## config.mk

```make
export PLATFORM = asap7
export DESIGN_NAME = mole_hit_judge_flat
export DESIGN_NICKNAME = d
export VERILOG_FILES = /design/src/rtl/mole_hit_judge_pkg.sv /design/src/rtl/mole_hit_judge_if.sv /design/src/rtl/mole_hit_judge_hole_decoder.sv /design/src/rtl/mole_hit_judge.sv /design/src/flat_wrapper.sv
export SDC_FILE = /design/constraint.sdc
export NUM_CORES = 1
export LEC_CHECK = 0
export CAP_MARGIN = 15
export CORE_ASPECT_RATIO = 0.8
export CORE_UTILIZATION = 45
export CORNER = TC
export CTS_BUF_LIST = BUFx8_ASAP7_75t_R
export DETAILED_ROUTE_END_ITERATION = 8
export DONT_BUFFER_PORTS = 1
export GPL_ROUTABILITY_DRIVEN = 0
export PLACE_DENSITY = 0.62
export SLEW_MARGIN = 0
export SYNTH_ARGS = -nofsm -noshare
export SYNTH_HDL_FRONTEND = slang
export SYNTH_SLANG_ARGS = --single-unit
```

## constraint.sdc

```tcl
# times in ps, capacitances in fF
create_clock -name clock -period 320 [get_ports clock]
set_clock_uncertainty 20 [all_clocks]
set_input_delay 32 -clock clock [delete_from_list [all_inputs] [get_ports clock]]
set_output_delay 32 -clock clock [all_outputs]
set_load 3 [all_outputs]
```

## src/rtl/mole_hit_judge_pkg.sv

```systemverilog
// Shared types and helpers for the whack-an-engineer hit judge.
// Holds the judge state enum, the hit-index width helper and the index-to-one-hot decoder.
package mole_pkg;

   typedef enum logic {
      ARMED   = 1'b0,
      LOCKOUT = 1'b1
   } judgeState_t;

   localparam int MAX_HOLES = 15;

   function automatic int hitWidth(input int numHoles);
      return $clog2(numHoles + 1);
   endfunction

   // Index 0 means "no key", so hole k maps to bit k-1.
   function automatic logic [MAX_HOLES-1:0] idx_to_onehot(input logic [3:0] idx);
      logic [MAX_HOLES-1:0] mask;
      mask = '0;
      if (idx != 4'd0) begin
         mask[idx - 4'd1] = 1'b1;
      end
      return mask;
   endfunction

endpackage

```

## src/rtl/mole_hit_judge_if.sv

```systemverilog
// Strike/score bus between the keyboard decoder, the hit judge and the score/display logic.
// The master modport drives keys and moles; the slave modport is the judge itself.
interface mole_hit_judge_if #(
   parameter int NUM_HOLES = 5,
   parameter int SCORE_W   = 10,
   parameter int STREAK_W  = 4
);
   import mole_pkg::*;

   localparam int HIT_W = hitWidth(NUM_HOLES);

   logic                 enable;
   logic [NUM_HOLES-1:0] moles_up;
   logic [HIT_W-1:0]     hit;
   logic [HIT_W-1:0]     mole_hit;
   logic                 hit_pulse;
   logic                 miss_pulse;
   logic [NUM_HOLES-1:0] clear_mask;
   logic [SCORE_W-1:0]   score;
   logic [SCORE_W-1:0]   miss_count;
   logic                 locked;
   logic [STREAK_W-1:0]  streak;

   modport master (
      output enable, moles_up, hit,
      input  mole_hit, hit_pulse, miss_pulse, clear_mask, score, miss_count, locked, streak
   );

   modport slave (
      input  enable, moles_up, hit,
      output mole_hit, hit_pulse, miss_pulse, clear_mask, score, miss_count, locked, streak
   );

endinterface

```

## src/rtl/mole_hit_judge_hole_decoder.sv

```systemverilog
// Combinational hit-index decoder: turns a key index into a one-hot hole mask.
// Indices above NUM_HOLES raise the out-of-range flag and decode to an empty mask.
module hole_decoder
   import mole_pkg::*;
#(
   parameter int NUM_HOLES = 5,
   parameter int HIT_W     = hitWidth(NUM_HOLES)
) (
   input  logic [HIT_W-1:0]     i_hit,
   output logic [NUM_HOLES-1:0] o_mask,
   output logic                 o_outOfRange
);

   logic [3:0]           w_idx;
   logic [MAX_HOLES-1:0] w_fullMask;
   logic                 w_unusedHigh;

   // Bits beyond the configured hole count are folded into a dummy sink.
   always_comb begin
      w_idx        = 4'(i_hit);
      w_fullMask   = idx_to_onehot(w_idx);
      o_outOfRange = (int'(w_idx) > NUM_HOLES);
      o_mask       = '0;
      w_unusedHigh = 1'b0;
      for (int k = 0; k < NUM_HOLES; k++) begin
         o_mask[k] = w_fullMask[k] & ~o_outOfRange;
      end
      for (int k = NUM_HOLES; k < MAX_HOLES; k++) begin
         w_unusedHigh = w_unusedHigh ^ w_fullMask[k];
      end
   end

endmodule

```

## src/rtl/mole_hit_judge.sv

```systemverilog
// Hit judge: edge-detects strikes, scores hits, penalises misses with a lockout window.
// Optional macro COMBO_BONUS_EN enables the streak counter and the combo bonus.
module mole_hit_judge
   import mole_pkg::*;
#(
   parameter int NUM_HOLES    = 5,
   parameter int SCORE_W      = 10,
   parameter int POINTS       = 1,
   parameter int MISS_PENALTY = 1,
   parameter int LOCKOUT_CYC  = 4,
   parameter int STREAK_W     = 4,
   parameter int COMBO_THRESH = 3
) (
   input logic             clock,
   input logic             reset,
   mole_hit_judge_if.slave bus
);

   localparam int HIT_W = hitWidth(NUM_HOLES);
   localparam int SUM_W = SCORE_W + 8;
   localparam int LC_W  = (LOCKOUT_CYC > 1) ? $clog2(LOCKOUT_CYC) : 1;
   localparam logic [SUM_W-1:0] SCORE_MAX_EXT = {8'd0, {SCORE_W{1'b1}}};

   judgeState_t          r_state;
   logic [LC_W-1:0]      r_lockCount;
   logic [HIT_W-1:0]     r_hitPrev;
   logic                 r_hitPulse;
   logic                 r_missPulse;
   logic [HIT_W-1:0]     r_moleHit;
   logic [NUM_HOLES-1:0] r_clearMask;
   logic [SCORE_W-1:0]   r_score;
   logic [SCORE_W-1:0]   r_missCount;

   judgeState_t          w_nextState;
   logic [LC_W-1:0]      w_nextCount;
   logic                 w_nextHitPulse;
   logic                 w_nextMissPulse;
   logic [HIT_W-1:0]     w_nextMoleHit;
   logic [NUM_HOLES-1:0] w_nextClearMask;
   logic [SCORE_W-1:0]   w_nextScore;
   logic [SCORE_W-1:0]   w_nextMissCount;
   logic [NUM_HOLES-1:0] w_holeMask;
   logic                 w_outOfRange;
   logic                 w_strike;
   logic                 w_holeUp;
   logic [SUM_W-1:0]     w_gain;
   logic [SUM_W-1:0]     w_sum;

`ifdef COMBO_BONUS_EN
   logic [STREAK_W-1:0]  r_streak;
   logic [STREAK_W-1:0]  w_nextStreak;
`endif

   hole_decoder #(
      .NUM_HOLES (NUM_HOLES),
      .HIT_W     (HIT_W)
   ) u_holeDecoder (
      .i_hit        (bus.hit),
      .o_mask       (w_holeMask),
      .o_outOfRange (w_outOfRange)
   );

   // A strike is a fresh in-range key; held keys and out-of-range codes never strike.
   always_comb begin
      w_nextState     = r_state;
      w_nextCount     = r_lockCount;
      w_nextHitPulse  = 1'b0;
      w_nextMissPulse = 1'b0;
      w_nextMoleHit   = '0;
      w_nextClearMask = '0;
      w_nextScore     = r_score;
      w_nextMissCount = r_missCount;
      w_gain          = SUM_W'(POINTS);
      w_sum           = '0;
`ifdef COMBO_BONUS_EN
      w_nextStreak    = r_streak;
`endif
      w_strike = (bus.hit != '0) && !w_outOfRange && (bus.hit != r_hitPrev);
      w_holeUp = |(w_holeMask & bus.moles_up);

      case (r_state)
         ARMED: begin
            if (w_strike && bus.enable) begin
               if (w_holeUp) begin
                  w_nextHitPulse  = 1'b1;
                  w_nextMoleHit   = bus.hit;
                  w_nextClearMask = w_holeMask;
`ifdef COMBO_BONUS_EN
                  w_nextStreak = (r_streak == '1) ? r_streak : r_streak + STREAK_W'(1);
                  if (int'(w_nextStreak) >= COMBO_THRESH) begin
                     w_gain = SUM_W'(2 * POINTS);
                  end
`endif
                  w_sum       = SUM_W'(r_score) + w_gain;
                  w_nextScore = (w_sum > SCORE_MAX_EXT) ? '1 : w_sum[SCORE_W-1:0];
               end else begin
                  w_nextMissPulse = 1'b1;
                  w_nextMissCount = (r_missCount == '1) ? r_missCount
                                                        : r_missCount + SCORE_W'(1);
                  w_nextScore = (SUM_W'(r_score) > SUM_W'(MISS_PENALTY))
                                ? r_score - SCORE_W'(MISS_PENALTY) : '0;
`ifdef COMBO_BONUS_EN
                  w_nextStreak = '0;
`endif
                  if (LOCKOUT_CYC > 0) begin
                     w_nextState = LOCKOUT;
                     w_nextCount = LC_W'(LOCKOUT_CYC - 1);
                  end
               end
            end
         end
         LOCKOUT: begin
            if (r_lockCount == '0) begin
               w_nextState = ARMED;
            end else begin
               w_nextCount = r_lockCount - LC_W'(1);
            end
         end
         default: w_nextState = ARMED;
      endcase
   end

   // State, key history and all visible outputs are registered here.
   always_ff @(posedge clock) begin
      if (reset) begin
         r_state     <= ARMED;
         r_lockCount <= '0;
         r_hitPrev   <= '0;
         r_hitPulse  <= 1'b0;
         r_missPulse <= 1'b0;
         r_moleHit   <= '0;
         r_clearMask <= '0;
         r_score     <= '0;
         r_missCount <= '0;
`ifdef COMBO_BONUS_EN
         r_streak    <= '0;
`endif
      end else begin
         r_state     <= w_nextState;
         r_lockCount <= w_nextCount;
         r_hitPrev   <= bus.hit;
         r_hitPulse  <= w_nextHitPulse;
         r_missPulse <= w_nextMissPulse;
         r_moleHit   <= w_nextMoleHit;
         r_clearMask <= w_nextClearMask;
         r_score     <= w_nextScore;
         r_missCount <= w_nextMissCount;
`ifdef COMBO_BONUS_EN
         r_streak    <= w_nextStreak;
`endif
      end
   end

   assign bus.mole_hit   = r_moleHit;
   assign bus.hit_pulse  = r_hitPulse;
   assign bus.miss_pulse = r_missPulse;
   assign bus.clear_mask = r_clearMask;
   assign bus.score      = r_score;
   assign bus.miss_count = r_missCount;
   assign bus.locked     = (r_state == LOCKOUT);
`ifdef COMBO_BONUS_EN
   assign bus.streak     = r_streak;
`else
   assign bus.streak     = '0;
`endif

endmodule
```

## src/flat_wrapper.sv

```systemverilog
// flat-port wrapper written by rule: the top's interface ports become plain ports
module mole_hit_judge_flat import mole_pkg::*;
#(
   parameter int NUM_HOLES    = 5,
   parameter int SCORE_W      = 10,
   parameter int POINTS       = 1,
   parameter int MISS_PENALTY = 1,
   parameter int LOCKOUT_CYC  = 4,
   parameter int STREAK_W     = 4,
   parameter int COMBO_THRESH = 3
)
  (clock, reset, bus_enable, bus_moles_up, bus_hit, bus_mole_hit, bus_hit_pulse, bus_miss_pulse, bus_clear_mask, bus_score, bus_miss_count, bus_locked, bus_streak);
  mole_hit_judge_if #(.NUM_HOLES(NUM_HOLES), .SCORE_W(SCORE_W), .STREAK_W(STREAK_W)) bus_i ();
  input logic clock;
  input logic reset;
  input wire logic [$bits(bus_i.enable)-1:0] bus_enable;
  input wire logic [$bits(bus_i.moles_up)-1:0] bus_moles_up;
  input wire logic [$bits(bus_i.hit)-1:0] bus_hit;
  output wire logic [$bits(bus_i.mole_hit)-1:0] bus_mole_hit;
  output wire logic [$bits(bus_i.hit_pulse)-1:0] bus_hit_pulse;
  output wire logic [$bits(bus_i.miss_pulse)-1:0] bus_miss_pulse;
  output wire logic [$bits(bus_i.clear_mask)-1:0] bus_clear_mask;
  output wire logic [$bits(bus_i.score)-1:0] bus_score;
  output wire logic [$bits(bus_i.miss_count)-1:0] bus_miss_count;
  output wire logic [$bits(bus_i.locked)-1:0] bus_locked;
  output wire logic [$bits(bus_i.streak)-1:0] bus_streak;
  assign bus_i.enable = bus_enable;
  assign bus_i.moles_up = bus_moles_up;
  assign bus_i.hit = bus_hit;
  assign bus_mole_hit = bus_i.mole_hit;
  assign bus_hit_pulse = bus_i.hit_pulse;
  assign bus_miss_pulse = bus_i.miss_pulse;
  assign bus_clear_mask = bus_i.clear_mask;
  assign bus_score = bus_i.score;
  assign bus_miss_count = bus_i.miss_count;
  assign bus_locked = bus_i.locked;
  assign bus_streak = bus_i.streak;
  mole_hit_judge #(.NUM_HOLES(NUM_HOLES), .SCORE_W(SCORE_W), .POINTS(POINTS), .MISS_PENALTY(MISS_PENALTY), .LOCKOUT_CYC(LOCKOUT_CYC), .STREAK_W(STREAK_W), .COMBO_THRESH(COMBO_THRESH)) u_core (.clock(clock), .reset(reset), .bus(bus_i));
endmodule
```

After elaboration in Yosys (flattened, before gate mapping)

Cells that the tools add are included.

Bits of input ports: 11
Latch bits: 0
Logic and storage cells: 64
ROM bits: 0
Output and inout bits: 35
Memories kept: 0
Register bits: 36
RAM bits: 0

Add/subtract/negate cells: 5
Multiplexer cells: 15
Order comparisons: 5
Reduce and logical (&&, ||, !) cells: 14
Bitwise operators: 11
Div/mod/pow operators: 0
Shifts and indexed selects: 0
Equality and inequality tests: 5
Multipliers: 0

Operators with widths:

| cell                                                                                 | number |
|---|---|
| 10-bit 2-to-1 mux                                                                    | 3 |
| 18-bit by 10-bit > comparator with 1-bit output (second input constant)              | 1 |
| 10-bit by 1-bit adder with 11-bit output (second input constant)                     | 1 |
| 10-bit by 1-bit adder with 10-bit output (second input constant)                     | 1 |
| 10-bit equality test (second input constant)                                         | 1 |
| 10-bit by 1-bit > comparator with 1-bit output (second input constant)               | 1 |
| 10-bit by 1-bit subtractor with 10-bit output (second input constant)                | 1 |
| 2-bit 2-to-1 mux                                                                     | 3 |
| 1-bit bitwise AND                                                                    | 5 |
| 5-bit bitwise AND                                                                    | 1 |
| 4-bit by 5-bit less-than comparator with 1-bit output (second input constant)        | 1 |
| 1-bit 2-to-1 mux                                                                     | 5 |
| 5-bit 2-to-1 mux                                                                     | 1 |
| 1-bit NOT                                                                            | 5 |
| 5-bit OR reduction                                                                   | 1 |
| 1-bit demux with 4-bit select                                                        | 1 |
| 4-bit by 1-bit greater-or-equal comparator with 1-bit output (second input constant) | 1 |
| 1-bit logical AND                                                                    | 4 |
| 2-bit inequality test (second input constant)                                        | 2 |
| 2-bit case mux with 2 select lines                                                   | 1 |
| 4-bit AND reduction                                                                  | 1 |
| 4-bit OR reduction                                                                   | 1 |
| 3-bit by 1-bit subtractor with 4-bit output (second input constant)                  | 1 |
| 3-bit > comparator (second input constant)                                           | 1 |
| 11 further kinds                                                                     | 11 |

Longest topological paths before layout

Gate-level depths: netlist of run 1.

Word-level depth: 12
Mapped depth: 8
Depth with buffers taken out: 6

By module

Synthesis of run 1 repeated with hierarchy kept, for this count alone.

Cells, all modules: 243
Area total of the unflattened synthesis: 31.230 um^2

Modules (own cells, without submodules):

| module         | seq. area each (um^2) | instances | cells an instance | area an instance (um^2) |
|---|---|---|---|---|
| mole_hit_judge | 10.498                | 1         | 234               | 30.472 |
| hole_decoder   | 0.000                 | 1         | 9                 | 0.758 |

Worst setup path after synthesis of run 1

No wires, ideal clock.

Path kind: flip-flop to flip-flop
Start: register u_core.r_missCount[0] (netlist: u_core.bus.miss_count[0])
End: register u_core.r_missCount[5] (netlist: u_core.bus.miss_count[5])
Buffers on the path: 0
Required time: 282.7 ps
Library setup time: 17.3 ps
Arrival: 264.9 ps
Period minus slack after synthesis: 302.2 ps
Slack: 17.8 ps
Cell stages (with the launch flop): 7
Cells stage by stage: DFFHQNx1 -> OR4x1 -> OR4x1 -> NOR2x2 -> OR5x1 -> XNOR2x2 -> AND2x2

Word-level cells in the longest chain between the ends: 3
Elaborated cells on any way between the ends: 4
Those cells by class: add/sub (1); eq/ne (1); bitwise (1); reduce/logical (1)

Ends and longest elaborated chain:

| item                                                                                             | line                  | text |
|---|---|---|
| start: declaration                                                                               | mole_hit_judge.sv:32  | `logic [SCORE_W-1:0] r_missCount;` |
| start signal: assignment                                                                         | mole_hit_judge.sv:147 | `r_missCount <= w_nextMissCount;` |
| parallel branches: the longest is 3 deep, another holds 10-bit by 1-bit adder with 10-bit output | --                    |  |

Parallel ways; which one is timed is not known.
A chain may end at the register's enable or synchronous reset.

Final worst setup path of run 1

Start: register u_core.r_missCount[3] (netlist: u_core.bus.miss_count[3])
End: register u_core.r_missCount[5] (netlist: u_core.bus.miss_count[5])

The elaborated chain is that of the path after synthesis.

==> results.tsv, run 1 <==
metric	value	unit
status	finished clean	
area growth from synthesis to layout	12.9	%
hold_ws	7.18	ps
worst IR drop on VDD	3.70	mV
data arrival time of the worst path	332	ps
Finished Core Util	52.8	%
Iter 0 DRT Violations	79	
worst hold path startpoint	bus_hit[0]	
Crit. Startpoint	u_core.bus.miss_count[3]	
placed inst area	31.0	µm²
Final WS setup	13.0	ps
crit end category	flop	
final hold viol count	0	
Slew HR	74.4	%
Worst Setup Start Kind	flop	
synthesized-area fraction occupied by adder cells	0	%
Most used DFF post-synth	DFFHQNx1	
flop-to-flop setup slack	13	ps
Antenna Nets Post-Route	0	
XOR/XNOR Fraction of Synth Area	4.46	%
power per cell area	11700	nW/µm²
WL final	573	µm
Design Area, Final	33.2	µm²
Via density	6.73	
nets	273	
Place WS	12.7	ps
worst reg2reg path startpoint	u_core.bus.miss_count[3]	
n_diodes	0	
clock sinks	36	
Pre-antenna DRT Iters	3	
clock period minus worst slack	307	ps
global routing usage on M3	11.9	%
max-cap viol count	0	
WP data required	345	ps
sequential share of the synthesized area	35.7	%
mapped cell area	29.4	µm²
GR Util M4	3.55	%
largest family of logic cells by synthesized area	simple AND/OR/NAND/NOR gates	
die footprint	102	µm²
CTS max path bufs	2	
Die Width	11.0	µm
GRT Util Overall	6.93	%
simple-gate share of the synthesized area	30.5	%
# rows	26	
largest net degree at the start of global routing	21	
post-synth top area share	35.7	%
number of global-route vias before repair	1930	
post-synthesis compound-gate area fraction	19.6	%
Mapped Cells	239	
share of layout cells above drive strength 1	28.9	%
cells on worst reg2reg path	6	
Fmax	3260	MHz
Core Box Area	62.9	µm²
htree depth	2	
clk slew on worst S/H paths	16	ps
CTS tree	built	
Slew @ Worst Pin	81.9	ps
Port Buffer Count	0	
Mapped Avg Cell Area	0.123	µm²
Worst-Skew Late Latency	48	ps
# hold bufs at CTS	14	
count of state elements after synthesis	36	
Post-CTS Resized	0	
Post-CTS Setup Inserts	0	
Num CTS Buffers	5	
GR Util M2	16.6	%
largest area contributor in the netlist	DFFHQNx1	
Netlist cell types	38	
Worst Setup EP	u_core.bus.miss_count[5]	
total gr overflow	0	
largest cells by area after synthesis	DFFHQNx1 (36%), AND3x1 (6.5%), INVx1 (5.4%), AO21x1 (4.5%), NAND2x1 (4.5%)	
P_leak	29.1	nW
fin crit share	95.9	%
critical path class	flop to flop	
first-pass GRT wire length	914	µm
DR vias	2119	
crit path max fanout	8	
Async SR Flop Fraction	0	%
dpl hpwl	408	µm
root buffer cell	BUFx8	
Die Height	9.23	µm
R2R Path End	u_core.bus.miss_count[5]	
RSZ-0062 raised after global routing	no	
setup TNS	0	ps
HP Class	input port to flop	
IO Pins	46	
detailed-route wire length per cell	1.82	µm
GR peak layer	M2	
Ys Warns	1	
final setup fails	0	
Pins Over Slew Limit	0	
Starting Density	46.8	%
filler instances	367	
Residual DRC	0	
-- cell type report --
type	count	area, µm²	share of cell area (%)
Sequential cell	36	10.5	31.6
Timing Repair Buffer	27	2.16	6.50
Tie cell	4	0.175	0.527
Inverter	36	1.57	4.74
Tap cell	52	1.52	4.57
Clock buffer	6	1.05	3.16
Multi-Input combinational cell	152	16.1	48.4
Clock inverter	2	0.175	0.527
-- cell usage after synthesis, drive strengths merged, types with 2 or more instances --
| library cell | instances |
|---|---|
| AOI21 | 5 |
| DFFHQN | 36 |
| NAND2 | 16 |
| AND3 | 24 |
| INV | 36 |
| OR5 | 3 |
| AO21 | 15 |
| OA211 | 7 |
| AOI211 | 4 |
| AND2 | 14 |
| OA21 | 5 |
| OR4 | 10 |
| XNOR2 | 7 |
| OAI21 | 5 |
| BUF | 14 |
| OR3 | 13 |
| NOR2 | 4 |
| OR2 | 2 |
| NAND3 | 2 |
| AO32 | 4 |
| AND4 | 5 |
| AO22 | 2 |
-- state kept, by name (all words and copies together) (netlist names) --
register and flops:
u_core.bus.mole_hit 3, u_core.bus.hit_pulse 1, u_core.bus.locked 1, u_core.bus.miss_pulse 1, u_core.r_lockCount 2, u_core.bus.clear_mask 5, u_core.r_hitPrev 3, u_core.bus.miss_count 10
u_core.bus.score 10
-- metrics by stage --
step	power, mW	std cells
floorplan	0.259	242
CTS	0.389	315
global route	0.399	315
global placement	0.272	293
finish	0.388	315
detailed placement	0.272	293
-- per-layer routing --
| metal | vias to the layer above | routed length, µm |
|---|---|---|
| M1 | 860 | - |
| M2 | 1097 | 233 |
| M3 | 139 | 244 |
| M4 | 23 | 76 |
| M5 | 0 | 19 |
| M6 | 0 | 0 |
| M7 | - | 0 |
-- cells in the final DEF (no fill, tap or decap), drive strengths merged, types with 7 or more instances in the layout --
| cell | count |
|---|---|
| INV | 38 |
| DFFHQN | 36 |
| BUF | 33 |
| AND3 | 24 |
| NAND2 | 16 |
| AO21 | 15 |
| AND2 | 14 |
| OR3 | 13 |
| OR4 | 10 |
| OA211 | 7 |
| XNOR2 | 7 |
-- worst max-delay path: stages (launching register included) --
cell      delay (ps)
DFFHQNx1          59
OR4x1             51
OR4x1             58
NOR2x2            28
OR5x1             33
XNOR2x2           36
AND2x2            19
-- kinds of logic after synthesis --
| group | count (synthesis) |
|---|---|
| flip-flops | 36 |
| AO/OA/AOI/OAI | 50 |
| AND/OR/NAND/NOR | 94 |
| buffers and inverters | 50 |
| XOR/XNOR | 8 |
| other | 1 |
-- worst min-delay path by stage --
stage / endpoint / slack, ps / depth (start not counted)
6_report: u_core.r_hitPrev[0] / 7 / 3
5_1_grt: u_core.bus.clear_mask[1] / 8 / 3
4_1_cts: u_core.bus.clear_mask[1] / 7 / 3
3_5_place_dp: u_core.r_lockCount[1] / 8 / 1
3_3_place_gp: u_core.r_lockCount[1] / 8 / 1
2_1_floorplan: u_core.bus.clear_mask[4] / 14 / 1
-- report_power, final --
| group | total (mW) | switching [mW] | internal, mW |
|---|---|---|---|
| clock network | 0.117 | 0.0500 | 0.0666 |
| registers | 0.154 | 0.00883 | 0.145 |
| logic | 0.118 | 0.0609 | 0.0567 |
Note: power is estimated with default switching activity, not from simulation.
==> run 2, diff against run 1 <==
--- a/config.mk
+++ b/config.mk
@@ -7,13 +7,12 @@
 export LEC_CHECK = 0
 export CAP_MARGIN = 15
 export CORE_ASPECT_RATIO = 0.8
-export CORE_UTILIZATION = 45
+export CORE_UTILIZATION = 55
 export CORNER = TC
-export CTS_BUF_LIST = BUFx8_ASAP7_75t_R
 export DETAILED_ROUTE_END_ITERATION = 8
 export DONT_BUFFER_PORTS = 1
 export GPL_ROUTABILITY_DRIVEN = 0
-export PLACE_DENSITY = 0.62
+export PLACE_DENSITY = 0.73
 export SLEW_MARGIN = 0
 export SYNTH_ARGS = -nofsm -noshare
 export SYNTH_HDL_FRONTEND = slang
==> results.tsv, run 2 (same netlist as run 1, synthesis figures left out) <==
metric	value	unit
status	finished clean	
wire length on M2	217	µm
Post-CTS Resized	0	
power per cell area	11900	nW/µm²
Worst-Skew Late Latency	54	ps
switching power	0.122	mW
worst reg2reg path startpoint	u_core.bus.miss_count[3]	
Slew @ Worst Pin	80.1	ps
nets	282	
GRT Util Overall	8.41	%
M3 Wirelength	250	µm
# rows	23	
sequential share of power	37.5	%
M4 WL	67	µm
final setup fails	0	
R2R Path End	u_core.bus.miss_count[5]	
Post-CTS Setup Inserts	0	
DR vias	2189	
CTS tree	built	
crit path max fanout	8	
Core Box Area	50.3	µm²
crit end category	flop	
Non-Filler Instances	318	
largest net degree at the start of global routing	21	
HP Class	input port to flop	
Residual DRC	0	
P_leak	30.2	nW
Fmax	3240	MHz
FF/Latch Area	10.5	µm²
setup TNS	0	ps
clock sinks	36	
Pint	0.282	mW
Critical Path Most Common Cell	OR4x1	
worst IR drop on VDD	5.61	mV
number of global-route vias before repair	2052	
Num CTS Buffers	5	
total gr overflow	0	
fin crit share	96.5	%
crit-path cells	OR4x1, OR4x1, NOR2x2, OR5x1, XNOR2x2, AND2x2	
Crit path max-delay family	simple AND/OR/NAND/NOR gates	
hold_ws	1.73	ps
Hold Path Depth	4	
placed inst area	31.0	µm²
n_diodes	0	
clock share of power	32.5	%
cells on worst reg2reg path	6	
most frequent cells in the layout	INVx1 (36), DFFHQNx1 (36), BUFx2 (26)	
WP data required	347	ps
switching share of power	30.2	%
Pre-antenna DRT Iters	3	
Die Width	10.2	µm
combinational share of power	30.0	%
area growth from synthesis to layout	15.0	%
clk slew on worst S/H paths	40	ps
filler instances	294	
WL final	559	µm
final hold viol count	0	
Die Height	8.54	µm
Pins Over Slew Limit	0	
flop-to-flop setup slack	11	ps
Antenna Nets Post-Route	0	
root buffer cell	BUFx2	
Port Buffer Count	0	
worst hold path startpoint	reset	
Place WS	14.6	ps
Via density	6.88	
die footprint	86.9	µm²
WHS Endpoint	u_core.bus.score[9]	
max-cap viol count	0	
critical path class	flop to flop	
detailed-route wire length per cell	1.76	µm
Crit-path slowest cell	DFFHQNx1	
CTS max path bufs	2	
share of layout cells above drive strength 1	31.3	%
Buf/Inv on CP	0	
Iter 0 DRT Violations	93	
Final WS setup	11.1	ps
Worst Setup Start Kind	flop	
htree depth	2	
IO Pins	46	
data arrival time of the worst path	336	ps
CP peak stage delay	65	ps
Inst Count DP	289	
first-pass GRT wire length	910	µm
RSZ-0062 raised after global routing	no	
dpl hpwl	392	µm
clock period minus worst slack	309	ps
Design Area, Final	33.8	µm²
Slew HR	75.0	%
Starting Density	58.5	%
area taken by multi-input logic gates	16.1	µm²
-- run 2: through the flow --
stage / power [mW] / util [%]
after floorplan: 0.259 / -
after global placement: 0.272 / 61.6
after detailed placement: 0.272 / 61.6
after CTS: 0.403 / 67.0
after global routing: 0.414 / 67.3
final: 0.404 / 67.3
-- run 2: power by group through the flow --
| stage | Sequential (mW) | Clock, mW | Combinational [mW] |
|---|---|---|---|
| after floorplan | 0.157 | 0 | 0.101 |
| after global placement | 0.157 | 0 | 0.115 |
| after detailed placement | 0.157 | 0 | 0.115 |
| after CTS | 0.151 | 0.132 | 0.120 |
| after global routing | 0.152 | 0.135 | 0.127 |
| final | 0.151 | 0.131 | 0.121 |
-- run 2: how the worst max path moves through the flow --
stage | startpoint | slack (ps) | cells after the start | end
2_1_floorplan | u_core.bus.miss_count[0] | 18 | 6 | u_core.bus.miss_count[5]
3_3_place_gp | u_core.bus.miss_count[3] | 18 | 6 | u_core.bus.miss_count[5]
3_5_place_dp | u_core.bus.miss_count[3] | 15 | 6 | u_core.bus.miss_count[5]
4_1_cts | u_core.bus.miss_count[3] | 14 | 6 | u_core.bus.miss_count[5]
5_1_grt | u_core.bus.miss_count[3] | 3 | 6 | u_core.bus.miss_count[5]
6_report | u_core.bus.miss_count[3] | 11 | 6 | u_core.bus.miss_count[5]
-- run 2: final cells by class --
cell class / instances / share of cell area [%]
tie: 4 / 0.517
clock buffer: 7 / 3.66
tap: 46 / 3.96
sequential: 36 / 31.0
timing repair buffer: 36 / 8.40
multi-input combinational: 152 / 47.5
inverter: 36 / 4.65
clock inverter: 1 / 0.302
-- run 2: worst min-delay path, cell delays in order --
cell and delay (ps):
BUFx2 13, BUFx2 23, AO221x1 22, INVx1 7
-- run 2: metal layers --
metal	vias up	track usage, %	share of wire [%]
M3	140	15.7	45
M7	-	0	0
M2	1142	19.1	39
M1	878	-	-
M6	0	0	0
M5	0	2.73	4.3
M4	29	3.63	12
-- run 2: repair_timing --
item,in CTS,in global routing
endpoints found under the hold margin,30,2
setup endpoints to repair,0,0
hold buffers,19,2
==> run 3, diff against run 2 <==
--- a/config.mk
+++ b/config.mk
@@ -5,10 +5,12 @@
 export SDC_FILE = /design/constraint.sdc
 export NUM_CORES = 1
 export LEC_CHECK = 0
+export ABC_CLOCK_PERIOD_IN_PS = 320
 export CAP_MARGIN = 15
 export CORE_ASPECT_RATIO = 0.8
 export CORE_UTILIZATION = 55
 export CORNER = TC
+export CTS_BUF_LIST = BUFx4_ASAP7_75t_R
 export DETAILED_ROUTE_END_ITERATION = 8
 export DONT_BUFFER_PORTS = 1
 export GPL_ROUTABILITY_DRIVEN = 0
==> results.tsv, run 3 (same netlist as run 1, synthesis figures left out) <==
metric	value	unit
status	finished clean	
power per cell area	10800	nW/µm²
P_leak	29.1	nW
Post-CTS Resized	0	
Core Box Area	50.3	µm²
Post-CTS Setup Inserts	0	
nets	280	
crit path max fanout	8	
Die Height	8.54	µm
Pint	0.235	mW
IO Pins	46	
switching share of power	34.0	%
Via density	6.92	
die footprint	86.9	µm²
detailed-route wire length per cell	1.75	µm
Iter 0 DRT Violations	76	
worst IR drop on VDD	4.16	mV
WP data required	356	ps
placed inst area	31.0	µm²
dpl hpwl	392	µm
# rows	23	
clock sinks	36	
most frequent cells in the layout	INVx1 (36), DFFHQNx1 (36), AND3x1 (22)	
CTS max path bufs	2	
# hold bufs at CTS	19	
clk slew on worst S/H paths	25	ps
Design Area, Final	33.1	µm²
Antenna Nets Post-Route	0	
clock share of power	23.7	%
Starting Density	58.5	%
switching power	0.121	mW
data arrival time of the worst path	345	ps
first-pass GRT wire length	909	µm
fin crit share	96.6	%
Slew @ Worst Pin	80.2	ps
Worst Setup Start Kind	flop	
max-cap viol count	0	
setup TNS	0	ps
clock period minus worst slack	309	ps
critical path class	flop to flop	
Fmax	3230	MHz
area growth from synthesis to layout	12.6	%
combinational share of power	33.7	%
CTS tree	built	
sequential share of power	42.5	%
largest net degree at the start of global routing	21	
Num CTS Buffers	5	
RSZ-0062 raised after global routing	no	
root buffer cell	BUFx4	
Pins Over Slew Limit	0	
Die Width	10.2	µm
Residual DRC	0	
total gr overflow	0	
HP Class	input port to flop	
Slew HR	74.9	%
final hold viol count	0	
Worst-Skew Late Latency	56	ps
WL final	552	µm
GRT Util Overall	8.42	%
share of layout cells above drive strength 1	30.7	%
DR vias	2188	
number of global-route vias before repair	2058	
final setup fails	0	
Pre-antenna DRT Iters	3	
n_diodes	0	
htree depth	2	
crit end category	flop	
Port Buffer Count	0	
run 3: cell types whose count changed in the layout (fill, tap and decap cells not counted):
cell	before	now
BUFx2	26	19
BUFx24	2	0
INVx4	0	2
BUFx4	0	5
run 3: area by class of cell:
type / instances / area [µm²]
fill: 287 / 17.2
tie: 4 / 0.175
clock inverter: 3 / 0.277
multi-input combinational: 152 / 16.1
inverter: 36 / 1.57
clock buffer: 5 / 0.510
timing repair buffer: 34 / 2.70
tap: 46 / 1.34
sequential: 36 / 10.5
run 3: through the flow:
stage	total power, mW	setup slack (ps)	instances	hold WS [ps]	util, %
after floorplan	0.259	17.8	242	13.9	-
after global placement	0.272	18.3	289	8.18	61.6
after detailed placement	0.272	14.6	289	8.16	61.6
after CTS	0.357	14.1	316	0.943	65.9
after global routing	0.368	3.43	316	1.12	65.9
final	0.357	10.8	316	2.29	65.9
run 3: path summary, 6_finish.rpt:
kind / from / endpoint / slack, ps / cells after the start
setup / recovery: u_core.bus.miss_count[3] / u_core.bus.miss_count[5] / 11 / 6
hold / removal: bus_hit[0] / u_core.bus.clear_mask[3] / 2 / 4
hold reg to reg: u_core.bus.miss_count[9] / u_core.bus.miss_count[9] / 36 / 1
setup reg to reg: u_core.bus.miss_count[3] / u_core.bus.miss_count[5] / 11 / 6
run 3: power by group through the flow:
stage | combinational, mW | clock (mW) | sequential [mW]
after floorplan | 0.101 | 0 | 0.157
after global placement | 0.115 | 0 | 0.157
after detailed placement | 0.115 | 0 | 0.157
after CTS | 0.120 | 0.0852 | 0.152
after global routing | 0.126 | 0.0894 | 0.152
final | 0.120 | 0.0846 | 0.152
run 3: critical path, stage by stage (launching register included):
cell and delay [ps]:
DFFHQNx1 61, OR4x1 51, OR4x1 58, NOR2x2 27
OR5x1 34, XNOR2x2 37, AND2x2 19
run 3: layer usage:
| layer | wire length [µm] | vias to the layer above | track usage [%] |
|---|---|---|---|
| M2 | 221 | 1147 | 19.4 |
| M3 | 242 | 138 | 15.2 |
| M4 | 64 | 29 | 3.78 |
| M1 | - | 874 | - |
| M6 | 0 | 0 | 0 |
| M7 | 0 | - | 0 |
| M5 | 24 | 0 | 2.99 |
